==> config.mk <==
export PLATFORM = asap7
export DESIGN_NAME = famiclone_detect_ctrl_flat
export DESIGN_NICKNAME = d
export VERILOG_FILES = /design/src/rtl/famiclone_detect_ctrl_pkg.sv /design/src/rtl/famiclone_detect_ctrl_if.sv /design/src/rtl/famiclone_detect_ctrl_sampler.sv /design/src/rtl/famiclone_detect_ctrl.sv /design/src/flat_wrapper.sv
export SDC_FILE = /design/constraint.sdc
export NUM_CORES = 1
export LEC_CHECK = 0
export ABC_AREA = 1
export BUFFER_PORTS_ARGS = -buffer_cell BUFx4_ASAP7_75t_R
export CORE_MARGIN = 1
export CORE_UTILIZATION = 40
export CORNER = TC
export DETAILED_ROUTE_END_ITERATION = 8
export PLACE_DENSITY = 0.58
export SLEW_MARGIN = 10
export SYNTH_ARGS = -nofsm -noshare
export SYNTH_HDL_FRONTEND = slang
export SYNTH_SLANG_ARGS = --single-unit
==> constraint.sdc <==
# times in ps, capacitances in fF
create_clock -name m2 -period 310 [get_ports m2]
set_clock_uncertainty 10 [all_clocks]
set_input_delay 15.5 -clock m2 [delete_from_list [all_inputs] [get_ports m2]]
set_output_delay 15.5 -clock m2 [all_outputs]
set_load 10 [all_outputs]
==> src/rtl/famiclone_detect_ctrl_pkg.sv <==
// famiclone_detect_ctrl_pkg
//   Shared definitions for the famiclone detector. It holds:
//   - the state encoding, which is visible on state_dbg;
//   - the default parameter values, which the top-level configuration also uses;
//   - a counter-width helper.
package famiclone_detect_ctrl_pkg;

  typedef enum logic [2:0] {
    FD_HOLD     = 3'd0,
    FD_SETTLE   = 3'd1,
    FD_SAMPLE   = 3'd2,
    FD_CLASSIC  = 3'd3,
    FD_NEWDENDY = 3'd4
  } fd_state_e;

  localparam int FD_HOLD_CYCLES_DEF   = 15;
  localparam int FD_SETTLE_CYCLES_DEF = 2;
  localparam int FD_VOTES_LOW_DEF     = 3;
  localparam int FD_VOTES_HIGH_DEF    = 3;
  localparam int FD_MISMATCH_MIN_DEF  = 1;

  // Width needed to hold 0..max_val. The result is never less than one bit.
  function automatic int fd_cnt_w(input int max_val);
    return (max_val < 1) ? 1 : $clog2(max_val + 1);
  endfunction

endpackage

==> src/rtl/famiclone_detect_ctrl_if.sv <==
// famiclone_detect_ctrl_if
//   Groups the PPU pad inputs and the detector outputs.
//   - slave  : the detector side.
//   - master : the side that drives the pads and observes the decision.
//
//   Qualifier semantics:
//   - There is no valid/ready handshake on this bus.
//   - detect_done is a level "valid" for new_dendy. new_dendy is meaningful only
//     while detect_done=1.
//   - The decision holds until reset or restart.
//   - restart is a single-cycle synchronous request and is always accepted.
interface famiclone_detect_ctrl_if;
  logic       restart;
  logic       ppu_rd_in;
  logic       ppu_a13_in;
  logic       ppu_not_a13_in;
  logic       ext_ntram_access;
  logic       ciram_ce_oe;
  logic       ciram_ce_out;
  logic       not_a13_drive;
  logic       new_dendy;
  logic       detect_done;
  logic [2:0] state_dbg;

  modport slave (
    input  restart, ppu_rd_in, ppu_a13_in, ppu_not_a13_in, ext_ntram_access,
    output ciram_ce_oe, ciram_ce_out, not_a13_drive, new_dendy, detect_done, state_dbg
  );

  modport master (
    output restart, ppu_rd_in, ppu_a13_in, ppu_not_a13_in, ext_ntram_access,
    input  ciram_ce_oe, ciram_ce_out, not_a13_drive, new_dendy, detect_done, state_dbg
  );
endinterface

==> src/rtl/famiclone_detect_ctrl_sampler.sv <==
// famiclone_detect_ctrl_sampler
//   Registers the PPU /RD, A13 and /A13 pads in one flop stage and detects
//   falling edges of the registered /RD.
//   Ports:
//     m2, reset          clock (rising edge) and asynchronous active-high reset
//     rd_i               PPU /RD pad, active low
//     a13_i, not_a13_i   PPU A13 and /A13 pads
//     evt_o              one-cycle pulse: registered /RD went 1 -> 0
//     evt_a13_o          A13 from the same registered sample as the event
//     evt_not_a13_o      /A13 from the same registered sample as the event
module famiclone_detect_ctrl_sampler (
  input  logic m2,
  input  logic reset,
  input  logic rd_i,
  input  logic a13_i,
  input  logic not_a13_i,
  output logic evt_o,
  output logic evt_a13_o,
  output logic evt_not_a13_o
);

  logic rd_q, rd_prev_q, a13_q, not_a13_q;

  // The /RD flops reset to 0, so a /RD held low across reset release cannot
  // produce a falling edge.
  always_ff @(posedge m2 or posedge reset) begin
    if (reset) begin
      rd_q      <= 1'b0;
      rd_prev_q <= 1'b0;
      a13_q     <= 1'b0;
      not_a13_q <= 1'b0;
    end else begin
      rd_q      <= rd_i;
      rd_prev_q <= rd_q;
      a13_q     <= a13_i;
      not_a13_q <= not_a13_i;
    end
  end

  assign evt_o         = rd_prev_q & ~rd_q;
  assign evt_a13_o     = a13_q;
  assign evt_not_a13_o = not_a13_q;

endmodule

==> src/rtl/famiclone_detect_ctrl.sv <==
// famiclone_detect_ctrl
//   Power-on sequencer and classic/new-famiclone detector on the PPU side.
//   While the console powers up, it grounds CIRAM /CE and /A13. It then samples
//   PPU read cycles and decides whether /A13 is the true inverse of A13.
//   Ports:
//     m2, reset   CPU M2 clock and asynchronous active-high reset
//     bus         detector-side pads, controls and status (see the interface file)
module famiclone_detect_ctrl
  import famiclone_detect_ctrl_pkg::*;
#(
  parameter int HOLD_CYCLES   = FD_HOLD_CYCLES_DEF,
  parameter int SETTLE_CYCLES = FD_SETTLE_CYCLES_DEF,
  parameter int VOTES_LOW     = FD_VOTES_LOW_DEF,
  parameter int VOTES_HIGH    = FD_VOTES_HIGH_DEF,
  parameter int MISMATCH_MIN  = FD_MISMATCH_MIN_DEF
) (
  input logic                    m2,
  input logic                    reset,
  famiclone_detect_ctrl_if.slave bus
);

  localparam int CYC_MAX = (HOLD_CYCLES > SETTLE_CYCLES) ? HOLD_CYCLES : SETTLE_CYCLES;
  localparam int CW = fd_cnt_w(CYC_MAX);
  localparam int LW = fd_cnt_w(VOTES_LOW);
  localparam int HW = fd_cnt_w(VOTES_HIGH);
  localparam int MW = fd_cnt_w(MISMATCH_MIN);

  localparam logic [CW-1:0] HOLD_LAST   = CW'(HOLD_CYCLES - 1);
  // This value is unused when SETTLE_CYCLES=0, because SETTLE is then skipped.
  localparam logic [CW-1:0] SETTLE_LAST = CW'(SETTLE_CYCLES - 1);
  localparam logic [LW-1:0] VL_C        = LW'(VOTES_LOW);
  localparam logic [HW-1:0] VH_C        = HW'(VOTES_HIGH);
  localparam logic [MW-1:0] MM_C        = MW'(MISMATCH_MIN);

  fd_state_e     state_q, state_d;
  logic [CW-1:0] cyc_q, cyc_d;
  logic [LW-1:0] lo_q, lo_d;
  logic [HW-1:0] hi_q, hi_d;
  logic [MW-1:0] mm_q, mm_d;

  logic evt, evt_a13, evt_not_a13;

  famiclone_detect_ctrl_sampler u_sampler (
    .m2            (m2),
    .reset         (reset),
    .rd_i          (bus.ppu_rd_in),
    .a13_i         (bus.ppu_a13_in),
    .not_a13_i     (bus.ppu_not_a13_in),
    .evt_o         (evt),
    .evt_a13_o     (evt_a13),
    .evt_not_a13_o (evt_not_a13)
  );

  always_ff @(posedge m2 or posedge reset) begin
    if (reset) begin
      state_q <= FD_HOLD;
      cyc_q   <= '0;
      lo_q    <= '0;
      hi_q    <= '0;
      mm_q    <= '0;
    end else begin
      state_q <= state_d;
      cyc_q   <= cyc_d;
      lo_q    <= lo_d;
      hi_q    <= hi_d;
      mm_q    <= mm_d;
    end
  end

  always_comb begin
    state_d = state_q;
    cyc_d   = cyc_q;
    lo_d    = lo_q;
    hi_d    = hi_q;
    mm_d    = mm_q;
    case (state_q)
      FD_HOLD: begin
        if (cyc_q == HOLD_LAST) begin
          cyc_d   = '0;
          state_d = (SETTLE_CYCLES == 0) ? FD_SAMPLE : FD_SETTLE;
        end else begin
          cyc_d = cyc_q + CW'(1);
        end
      end
      FD_SETTLE: begin
        if (cyc_q == SETTLE_LAST) begin
          cyc_d   = '0;
          state_d = FD_SAMPLE;
        end else begin
          cyc_d = cyc_q + CW'(1);
        end
      end
      FD_SAMPLE: begin
        if (evt) begin
          // A13 equal to /A13 means /A13 is not the inverse of A13.
          if (evt_a13 == evt_not_a13) begin
            if (mm_q != MM_C) mm_d = mm_q + MW'(1);
          end else if (evt_a13) begin
            if (hi_q != VH_C) hi_d = hi_q + HW'(1);
          end else begin
            if (lo_q != VL_C) lo_d = lo_q + LW'(1);
          end
        end
        // The decision uses the updated counts. The mismatch check comes
        // first, so it wins when both conditions hold on the same edge.
        if (mm_d == MM_C)                      state_d = FD_NEWDENDY;
        else if (lo_d == VL_C && hi_d == VH_C) state_d = FD_CLASSIC;
      end
      default: ; // CLASSIC and NEWDENDY are terminal.
    endcase
    if (bus.restart) begin
      state_d = FD_HOLD;
      cyc_d   = '0;
      lo_d    = '0;
      hi_d    = '0;
      mm_d    = '0;
    end
  end

  logic ce_oe, ce_out, na13_drv, new_dendy, done;

  // The pad outputs are a function of the registered state. ciram_ce_out also
  // depends combinationally on the live A13 pad and on ext_ntram_access.
  always_comb begin
    ce_oe     = 1'b1;
    ce_out    = bus.ext_ntram_access ? 1'b1 : ~bus.ppu_a13_in;
    na13_drv  = 1'b0;
    new_dendy = 1'b0;
    done      = 1'b0;
    case (state_q)
      FD_HOLD: begin
        na13_drv = 1'b1;
        ce_out   = 1'b0;
      end
      FD_CLASSIC: done = 1'b1;
      FD_NEWDENDY: begin
        ce_oe     = 1'b0;
        ce_out    = 1'b0;
        new_dendy = 1'b1;
        done      = 1'b1;
      end
      default: ;
    endcase
  end

  assign bus.ciram_ce_oe   = ce_oe;
  assign bus.ciram_ce_out  = ce_out;
  assign bus.not_a13_drive = na13_drv;
  assign bus.new_dendy     = new_dendy;
  assign bus.detect_done   = done;
  assign bus.state_dbg     = state_q;

endmodule
==> src/flat_wrapper.sv <==
// flat-port wrapper written by rule: the top's interface ports become plain ports
module famiclone_detect_ctrl_flat import famiclone_detect_ctrl_pkg::*;
#(
  parameter int HOLD_CYCLES   = FD_HOLD_CYCLES_DEF,
  parameter int SETTLE_CYCLES = FD_SETTLE_CYCLES_DEF,
  parameter int VOTES_LOW     = FD_VOTES_LOW_DEF,
  parameter int VOTES_HIGH    = FD_VOTES_HIGH_DEF,
  parameter int MISMATCH_MIN  = FD_MISMATCH_MIN_DEF
)
  (m2, reset, bus_restart, bus_ppu_rd_in, bus_ppu_a13_in, bus_ppu_not_a13_in, bus_ext_ntram_access, bus_ciram_ce_oe, bus_ciram_ce_out, bus_not_a13_drive, bus_new_dendy, bus_detect_done, bus_state_dbg);
  famiclone_detect_ctrl_if bus_i ();
  input logic m2;
  input logic reset;
  input wire logic [$bits(bus_i.restart)-1:0] bus_restart;
  input wire logic [$bits(bus_i.ppu_rd_in)-1:0] bus_ppu_rd_in;
  input wire logic [$bits(bus_i.ppu_a13_in)-1:0] bus_ppu_a13_in;
  input wire logic [$bits(bus_i.ppu_not_a13_in)-1:0] bus_ppu_not_a13_in;
  input wire logic [$bits(bus_i.ext_ntram_access)-1:0] bus_ext_ntram_access;
  output wire logic [$bits(bus_i.ciram_ce_oe)-1:0] bus_ciram_ce_oe;
  output wire logic [$bits(bus_i.ciram_ce_out)-1:0] bus_ciram_ce_out;
  output wire logic [$bits(bus_i.not_a13_drive)-1:0] bus_not_a13_drive;
  output wire logic [$bits(bus_i.new_dendy)-1:0] bus_new_dendy;
  output wire logic [$bits(bus_i.detect_done)-1:0] bus_detect_done;
  output wire logic [$bits(bus_i.state_dbg)-1:0] bus_state_dbg;
  assign bus_i.restart = bus_restart;
  assign bus_i.ppu_rd_in = bus_ppu_rd_in;
  assign bus_i.ppu_a13_in = bus_ppu_a13_in;
  assign bus_i.ppu_not_a13_in = bus_ppu_not_a13_in;
  assign bus_i.ext_ntram_access = bus_ext_ntram_access;
  assign bus_ciram_ce_oe = bus_i.ciram_ce_oe;
  assign bus_ciram_ce_out = bus_i.ciram_ce_out;
  assign bus_not_a13_drive = bus_i.not_a13_drive;
  assign bus_new_dendy = bus_i.new_dendy;
  assign bus_detect_done = bus_i.detect_done;
  assign bus_state_dbg = bus_i.state_dbg;
  famiclone_detect_ctrl #(.HOLD_CYCLES(HOLD_CYCLES), .SETTLE_CYCLES(SETTLE_CYCLES), .VOTES_LOW(VOTES_LOW), .VOTES_HIGH(VOTES_HIGH), .MISMATCH_MIN(MISMATCH_MIN)) u_core (.m2(m2), .reset(reset), .bus(bus_i));
endmodule
======== Yosys cells after proc, flatten, opt, wreduce, memory -nomap -nowiden ========
Cells that the tools add are included.
Widths: inputs -> output; s select.
cells by class
  reductions and logical operators ........ 8
  muxes and demuxes ....................... 36
  shifts and indexed selects .............. 0
  equal/unequal tests ..................... 14
  divide/modulo/power cells ............... 0
  add/sub/neg operators ................... 4
  bitwise operators ....................... 3
  order comparisons ....................... 0
  $mul .................................... 0
operators by type and width
  cell                 count
  $mux 2               14
  $mux 3               5
  $mux 1               12
  $mux 4               3
  $pmux 3 s3           1
  $pmux 4 s2           1
  $eq 3x2->1 const B   2
  $ne 3x2->1 const B   2
  $add 2x1->2 const B  2
  $add 4x1->4 const B  1
  $eq 2x2->1 const B   2
  $eq 4x1->1 const B   1
  $eq 4x4->1 const B   1
  $ne 2x2->1 const B   2
  $ne 4x2->1 const B   1
  $reduce_and 4->1     1
  $reduce_bool 4->1    1
  $reduce_or 2->1      2
  $eq 3x1->1 const B   1
  $eq 3x3->1 const B   1
  $logic_not 3->1      1
  $reduce_bool 3->1    1
  $not 1->1            2
  $reduce_bool 2->1    1
  4 further kinds      4
storage, ports and cells
  register bits ........................... 16
  logic and storage cells ................. 74
  input port bits ......................... 7
  memories ................................ 0
  output and inout bits ................... 8
  memory bits (writable) .................. 0
  bits in read-only memories .............. 0
  latch bits .............................. 0

======== Depth between registers and ports, before layout ========
Gate-level depths: netlist of run 1.
  depth after elaboration ................. 12
  gate-level depth with buffers ........... 9

======== Hierarchy ========
Synthesis of run 1 repeated with hierarchy kept, for this count alone.
unflattened totals
  cell total of the unflattened synthesis .. 127
  area, all modules ....................... 16.388 um^2
by module, submodules not included
  module                         cells an instance  sequential area each (um^2)  instances  area each (um^2)
  famiclone_detect_ctrl          117                4.549                        1          14.463
  famiclone_detect_ctrl_sampler  10                 1.516                        1          1.925

======== Worst setup path after synthesis of run 1 ========
Ideal clock, no wire load.
  path type ............................... register to output
  start point ............................. reg u_core.state_q[2], in the netlist u_core.bus.state_dbg[2]
  end point ............................... out bus_ciram_ce_oe
  path buffers ............................ 0
  required time ........................... 284.5 ps
  data arrival time ....................... 261.3 ps
  stages on the path, launching flop included .. 4
  setup slack ............................. 23.2 ps
  path through ............................ DFFASRHQNx1 -> INVx4 -> AND3x1 -> INVx1
between the ends
  cells in the longest elaborated chain, start to end .. 2
ends and longest elaborated chain
  what                    RTL line                      RTL
  from (decl)             famiclone_detect_ctrl.sv:35   fd_state_e state_q, state_d;
  from (signal assigned)  famiclone_detect_ctrl.sv:62   state_q <= state_d;
  $eq 3x3->1              famiclone_detect_ctrl.sv:130  case (state_q)
  $mux 1                  famiclone_detect_ctrl.sv:130
  to (decl)               flat_wrapper.sv:19            output wire logic [$bits(bus_i.ciram_ce_oe)-1:0] bus_ciram_ce_oe;
Every way passes these cells.

======== Worst setup path in the final report of run 1 ========
  start point ............................. reg u_core.state_q[1], in the netlist u_core.bus.state_dbg[1]
  end point ............................... out bus_detect_done
between the ends
  cells in the longest elaborated chain, start to end .. 3
ends and longest elaborated chain
  what                                      RTL line                      RTL
  $eq 3x2->1 or $eq 3x3->1 (tied branches)  famiclone_detect_ctrl.sv:130
  $reduce_or 2->1 (no line) *               -
  $mux 1 *                                  famiclone_detect_ctrl.sv:130
  to (decl)                                 flat_wrapper.sv:23            output wire logic [$bits(bus_i.detect_done)-1:0] bus_detect_done;
Mark *: on every way between the ends. The rest lies on a longest branch, timed or not.

==> impl_metrics.csv, run 1 <==
group,metric,value,unit
run_status,status,"completed",
floorplan,core,38.9,um^2
logic_synthesis,synth_comb_area_leader,"simple AND/OR/NAND/NOR gates",
place,place_area,19.3,um^2
worst_hold_path,hold_class,"in2reg",
logic_synthesis,ys_ff_latch,16,
detailed_routing,wl_per_cell,1.25,um
logic_synthesis,synthCells,121,
finish,layout-drive-gt1-share,0.319,
clock_network,clk_latency,44,ps
floorplan,std_cell_rows,23,
clock_network,post_cts_resized,0,
timing,setup_viol,0,
power_and_ir_drop,swShare,0.525,
power_and_ir_drop,p_comb_frac,0.608,
logic_synthesis,syn-cell-area,16.1,um^2
logic_synthesis,synth-compound-area-share,0.174,
clock_network,root_buffer,"BUFx2",
logic_synthesis,synth-simple-area-share,0.303,
detailed_routing,wl_m4,20,um
timing,maxSlewHeadroom,0.570,
logic_synthesis,synth_xor_area_frac,0.0300,
detailed_routing,drt_iter0_drc,11,
setup_path,cpPeakStageDelay,96,ps
detailed_routing,routed_wl,262,um
clock_network,cts_buffers,3,
floorplan,die_y,8.33,um
timing,rsz0062_at_grt,"false",
logic_synthesis,synth.largest_area_cell,"DFFASRHQNx1",
setup_path,worstPathCellList,"BUFx3 -> AND3x1 -> AO21x1 -> BUFx4",
detailed_routing,firstDrtPassIters,2,
global_routing,grt-ovfl-total,0,
detailed_routing,route.m3.wl,127,um
logic_synthesis,ys_types,27,
run,drv_cap,0,
clock_network,htreeDepth,1,
timing,worstMarginPinSlew,138,ps
logic_synthesis,synth_area_leaders,"DFFASRHQNx1 (38%), NOR2x1 (7.6%), OAI21x1 (6.5%)",
global_routing,grt_pass1_vias,1041,
detailed_routing,vias_per_cell,5.01,
power_and_ir_drop,power.internal,152,uW
power_and_ir_drop,powerDensity,15600,mW/mm^2
floorplan,die_w,8.33,um
power_and_ir_drop,pwr-share-clk,0.129,
logic_synthesis,synth_common_cells,"INVx1 (23), DFFASRHQNx1 (16), NOR2x1 (14)",
logic_synthesis,seq_area_frac_synth,0.378,
finish,design_area,20.4,um^2
timing,finalCritPeriodShare,0.928,
place,globalplace.congestion,0.474,
setup_path,critical_path_class,"reg2out",
detailed_routing,ant_nets,0,
logic_synthesis,synth_most_common_cell,"INVx1",
floorplan,die_area,69.5,um^2
timing,min_period,288,ps
clock_network,cts_sinks,16,
finish,antenna_cells,0,
global_routing,grt_pass1_wl,448,um
floorplan,start_util,0.413,
place,port_buffers,14,
clock_network,clock_path_buffers,2,
power_and_ir_drop,peakVddDrop,3.13,mV
detailed_routing,drc,0,
power_and_ir_drop,p_sw,167,uW
place,dpl.hpwl,214,um
power_and_ir_drop,leakagePower,0.0138,uW
logic_synthesis,ys_warn_count,1,
timing,finalHoldViolations,0,
setup_path,critPathLaunchType,"flop",
detailed_routing,via_count,1047,
finish,synthToLayoutAreaGrowth,27.1,%
logic_synthesis,synthAdderAreaFrac,0,
timing,drv_slew,0,
timing,fmax,3480,MHz
logic_synthesis,synth_flop_cell,"DFFASRHQNx1",
setup_path,worst-path-buf-inv,2,
power_and_ir_drop,p_seq_frac,0.263,
setup_path,arrival,262,ps
detailed_routing,highest_layer,"M5",
logic_synthesis,synth_top_area_frac,0.378,
setup_path,cp.required,285,ps
setup_path,slowest_stage,"DFFASRHQNx1",
setup_path,cpLargestDelayFamily,"flip-flops",
clock_network,clk_pin_slew_worst_paths,30,ps
logic_synthesis,async_reset_ff_frac,1.00,
setup_path,cp_max_fo,5,
global_routing,grt_max_degree,17,
timing,tns,0,ps
logic_synthesis,avgSynthCellArea,0.133,um^2
global_routing,globalRouteTotalUtil,0.0519,
floorplan,num_io_pins,15,
clock_network,cts_tree,"done",
setup_path,end_kind,"output port",
finish,fin_nets,171,
detailed_routing,m2_length,106,um
## worst register-to-register path, delay by kind of cell (launching register included)
family,cells,stage delay [ps]
and+or+nand+nor,6,138
DFF,1,96
buffers and inverters,1,15
## flip-flops by register name, summed over array words and instances (netlist names)
| register | cells |
|---|---|
| u_core.cyc_q | 4 |
| u_core.bus.state_dbg | 3 |
| u_core.hi_q | 2 |
| u_core.lo_q | 2 |
| u_core.mm_q | 1 |
| u_core.u_sampler.evt_a13_o | 1 |
| u_core.u_sampler.evt_not_a13_o | 1 |
| u_core.u_sampler.rd_prev_q | 1 |
| u_core.u_sampler.rd_q | 1 |
## power groups by stage
stage	Sequential [uW]	Clock (uW)	Combinational [uW]
2_1_floorplan	73.7	0	178
3_3_place_gp	85.1	0	192
3_5_place_dp	85.5	0	192
4_1_cts	83.8	42.7	195
5_1_grt	85.1	44.0	202
6_report	83.8	41.2	194
## cell families after synthesis
| group | count (synthesis) |
|---|---|
| xor gates and xnor gates | 3 |
| and+or+nand+nor | 45 |
| other | 1 |
| DFF | 16 |
| buffers and inverters | 32 |
| AOI/OAI and AO/OA | 24 |
## per-stage QoR
stage,setup WS [ps],total power [uW],hold WS (ps),cells,util
finish,22.2,319,8.07,209,0.524
floorplan,23.2,251,-4.88,136,-
detailed placement,36.6,278,18.1,195,0.496
CTS,20.4,322,6.83,209,0.524
global placement,40.0,278,18.0,195,0.496
global route,14.2,331,8.34,209,0.524
## final timing paths
check	from	end	slack (ps)	depth (start not counted)
worst max-delay path	u_core.bus.state_dbg[1]	bus_detect_done	22	4
worst min-delay path	bus_restart	u_core.lo_q[0]	8	4
worst max register to register	u_core.bus.state_dbg[1]	u_core.bus.state_dbg[0]	38	7
worst min register to register	u_core.u_sampler.rd_q	u_core.u_sampler.rd_prev_q	41	1
max in group asynchronous	reset	u_core.bus.state_dbg[0]	250	3
min in group asynchronous	reset	u_core.u_sampler.rd_prev_q	13	3
## layout by cell type, fill, tap and decap left out
master,n
NAND2x1,8
BUFx2,13
OR3x1,1
BUFx3,1
OAI21x1,9
OR2x2,1
INVx4,1
AO32x1,2
DFFASRHQNx1,16
INVx2,4
NOR2x1,14
OAI22x1,3
AOI21x1,5
AOI22x1,1
BUFx8,1
BUFx4,14
NOR3x1,3
AND2x2,5
INVx3,1
NOR2x2,4
TIEHIx1,16
INVx1,23
AND3x1,3
XOR2x2,3
AO21x1,4
NAND2x2,2
OR4x1,1
INVx5,1
NAND3x2,1
NAND3x1,2
## final cells by class
class                      instances  area (um^2)
inverter                          30         1.50
tap                               46         1.34
clock buffer                       4        0.394
multi-input combinational         72         8.15
timing repair buffer              25         2.25
tie                               16        0.700
sequential                        16         6.07
fill                             223         18.5
## repair_timing
item,4_1_cts,5_1_grt
hold buffers,10,0
setup buffers,0,0
hold endpoints to repair,19,0
## metal layers
metal	vias up	GRT usage
M7	-	0
M6	0	0
M5	0	0.0159
M4	8	0.0206
M3	27	0.105
M2	572	0.111
M1	440	-
Power figures use the tool's default switching activity.
==> inputs of run 2 (changes only) <==
- SYNTH_HIERARCHICAL: unset -> 1
- SYNTH_MINIMUM_KEEP_SIZE: unset -> 0
==> run 2 against run 1 <==
  * Area after synthesis rose by 2.1%
  * Combinational power shrank 7%
  * Synthesized cell count up 5.0%
  * Cell count rose by 0.96%
  * Clock power down 32%
  * Critical path type is now reg2reg
  * Critical endpoint is now u_core/cyc_q[1]
==> impl_metrics.csv, run 2 <==
group,metric,value,unit
run_status,status,"completed",
clock_network,cts_buffers,3,
logic_synthesis,synth_top_area_frac,0.370,
floorplan,die_w,8.40,um
clock_network,cts_tree,"done",
place,place_ws,32.8,ps
logic_synthesis,async_reset_ff_frac,1.00,
power_and_ir_drop,peakVddDrop,3.43,mV
logic_synthesis,synth_most_common_cell,"INVx1",
global_routing,grt_max_degree,13,
detailed_routing,drc,0,
finish,layout_commonest_cell,"INVx1",
detailed_routing,drt_iter0_drc,12,
worst_hold_path,hold_class,"in2reg",
finish,layout_common_cells,"INVx1 (24), NOR2x1 (18), DFFASRHQNx1 (16), TIEHIx1 (16), BUFx4 (14)",
setup_path,end_kind,"flop",
setup_path,cp.required,326,ps
run,drv_cap,0,
power_and_ir_drop,powerDensity,14300,mW/mm^2
place,dpl.hpwl,229,um
setup_path,slowest_stage,"DFFASRHQNx1",
finish,antenna_cells,0,
logic_synthesis,ys_warn_count,34,
setup_path,cp_max_fo,5,
global_routing,grt_pass1_wl,460,um
detailed_routing,route.m3.wl,143,um
finish,fin_nets,174,
finish,largest_reg_flops,4,
timing,finalHoldViolations,0,
timing,worstMarginPinSlew,104,ps
power_and_ir_drop,leakagePower,0.0138,uW
setup_path,r2r_setup_slack,36,ps
setup_path,worstPathCellList,"INVx3 -> AND3x2 -> AO21x1 -> NOR2x1 -> AO21x1 -> NOR2x1",
timing,setup_viol,0,
global_routing,globalRouteTotalUtil,0.0522,
timing,fmax,3650,MHz
detailed_routing,routed_wl,278,um
floorplan,start_util,0.414,
clock_network,clk_pin_slew_worst_paths,28,ps
detailed_routing,firstDrtPassIters,2,
detailed_routing,via_count,1129,
setup_path,cpLargestDelayFamily,"flip-flops",
detailed_routing,m2_length,105,um
global_routing,grt-ovfl-total,0,
floorplan,die_area,70.6,um^2
setup_path,cpPeakStageDelay,88,ps
detailed_routing,vias_per_cell,5.35,
floorplan,core,39.6,um^2
detailed_routing,ant_nets,0,
clock_network,htreeDepth,1,
logic_synthesis,synthCells,127,
timing,maxSlewHeadroom,0.674,
timing,rsz0062_at_grt,"false",
detailed_routing,wl_per_cell,1.32,um
logic_synthesis,ys_ff_latch,16,
timing,min_period,274,ps
timing,tns,0,ps
logic_synthesis,syn-cell-area,16.4,um^2
floorplan,die_y,8.40,um
setup_path,arrival,290,ps
setup_path,critical_path_class,"reg2reg",
timing,drv_slew,0,
logic_synthesis,avgSynthCellArea,0.129,um^2
clock_network,clock_path_buffers,2,
clock_network,root_buffer,"BUFx2",
logic_synthesis,synth_common_cells,"INVx1 (24), NOR2x1 (18), DFFASRHQNx1 (16)",
global_routing,grt_pass1_vias,1099,
floorplan,std_cell_rows,23,
timing,finalWorstSetupSlack,36.0,ps
setup_path,critPathLaunchType,"flop",
clock_network,post_cts_resized,0,
finish,layout-drive-gt1-share,0.291,
floorplan,num_io_pins,15,
clock_network,cts_sinks,16,
logic_synthesis,synth.largest_area_cell,"DFFASRHQNx1",
setup_path,worst-path-buf-inv,1,
detailed_routing,wl_m4,21,um
logic_synthesis,seq_area_frac_synth,0.370,
clock_network,clk_latency,43,ps
finish,final_core_util,0.514,
finish,largest_register,"u_core/cyc_q",
logic_synthesis,synth_flop_cell,"DFFASRHQNx1",
place,port_buffers,14,
logic_synthesis,synth_area_leaders,"DFFASRHQNx1 (37%), NOR2x1 (9.6%), OAI21x1 (7.1%)",
timing,finalCritPeriodShare,0.884,
finish,synthToLayoutAreaGrowth,24.2,%
place,globalplace.congestion,0.541,
logic_synthesis,ys_types,31,
## run 2: stage by stage
| step | total power (uW) | instance area (um^2) | cells | hold WS (ps) |
|---|---|---|---|---|
| 6_report | 290 | 20.4 | 211 | 2.27 |
| 5_1_grt | 301 | 20.4 | 211 | 0.640 |
| 4_1_cts | 292 | 20.3 | 210 | 0.0927 |
| 3_5_place_dp | 262 | 19.4 | 198 | 18.1 |
| 3_3_place_gp | 260 | 19.4 | 198 | 18.0 |
| 2_1_floorplan | 236 | 17.0 | 141 | -7.05 |
## run 2: logic make-up after synthesis
logic type / synth area share
compound gates: 0.204
flops: 0.370
buf+inv: 0.117
other cells: 0.00534
simple gates: 0.294
xor+xnor: 0.0107
## run 2: per-layer routing
layer / global-route usage / share of wire / vias to the layer above
M7: 0 / 0 / -
M6: 0 / 0 / 0
M5: 0.0176 / 0.025 / 0
M4: 0.0180 / 0.076 / 9
M3: 0.109 / 0.51 / 41
M2: 0.110 / 0.38 / 625
M1: - / - / 454
## run 2: timing repair
action / 4_1_cts / 5_1_grt
hold buffers: 9 / 1
endpoints found under the hold margin: 19 / 1
setup buffers: 0 / 0
## run 2: worst min-delay path: cells and delay by family
kind	cells	cell delay, ps
buffers and inverters	3	58
## run 2: final timing paths
| check | startpoint | to | cells after the start |
|---|---|---|---|
| max reg2reg | u_core/bus.state_dbg[0] | u_core/cyc_q[1] | 6 |
| min reg2reg | u_core/u_sampler/rd_q | u_core/u_sampler/rd_prev_q | 1 |
| min | bus_ppu_a13_in | u_core/u_sampler/evt_a13_o | 3 |
| max in group asynchronous | reset | u_core/cyc_q[1] | 3 |
| min in group asynchronous | reset | u_core/u_sampler/rd_prev_q | 4 |
| max | u_core/bus.state_dbg[0] | u_core/cyc_q[1] | 6 |
## run 2: cell type report
cell class	count	area [um^2]
tie	16	0.700
tap	46	1.34
clock buffer	3	0.219
timing repair buffer	24	2.16
multi-input combinational	75	8.33
inverter	31	1.55
sequential	16	6.07
fill	227	19.2
## run 2: report_power, final
group          total, uW  leakage [uW]  switching, uW  internal [uW]
clock               28.1      0.000205           18.0           10.1
sequential          82.1       0.00252           21.4           60.7
combinational        180        0.0111            113           66.6
total                290        0.0138            153            137
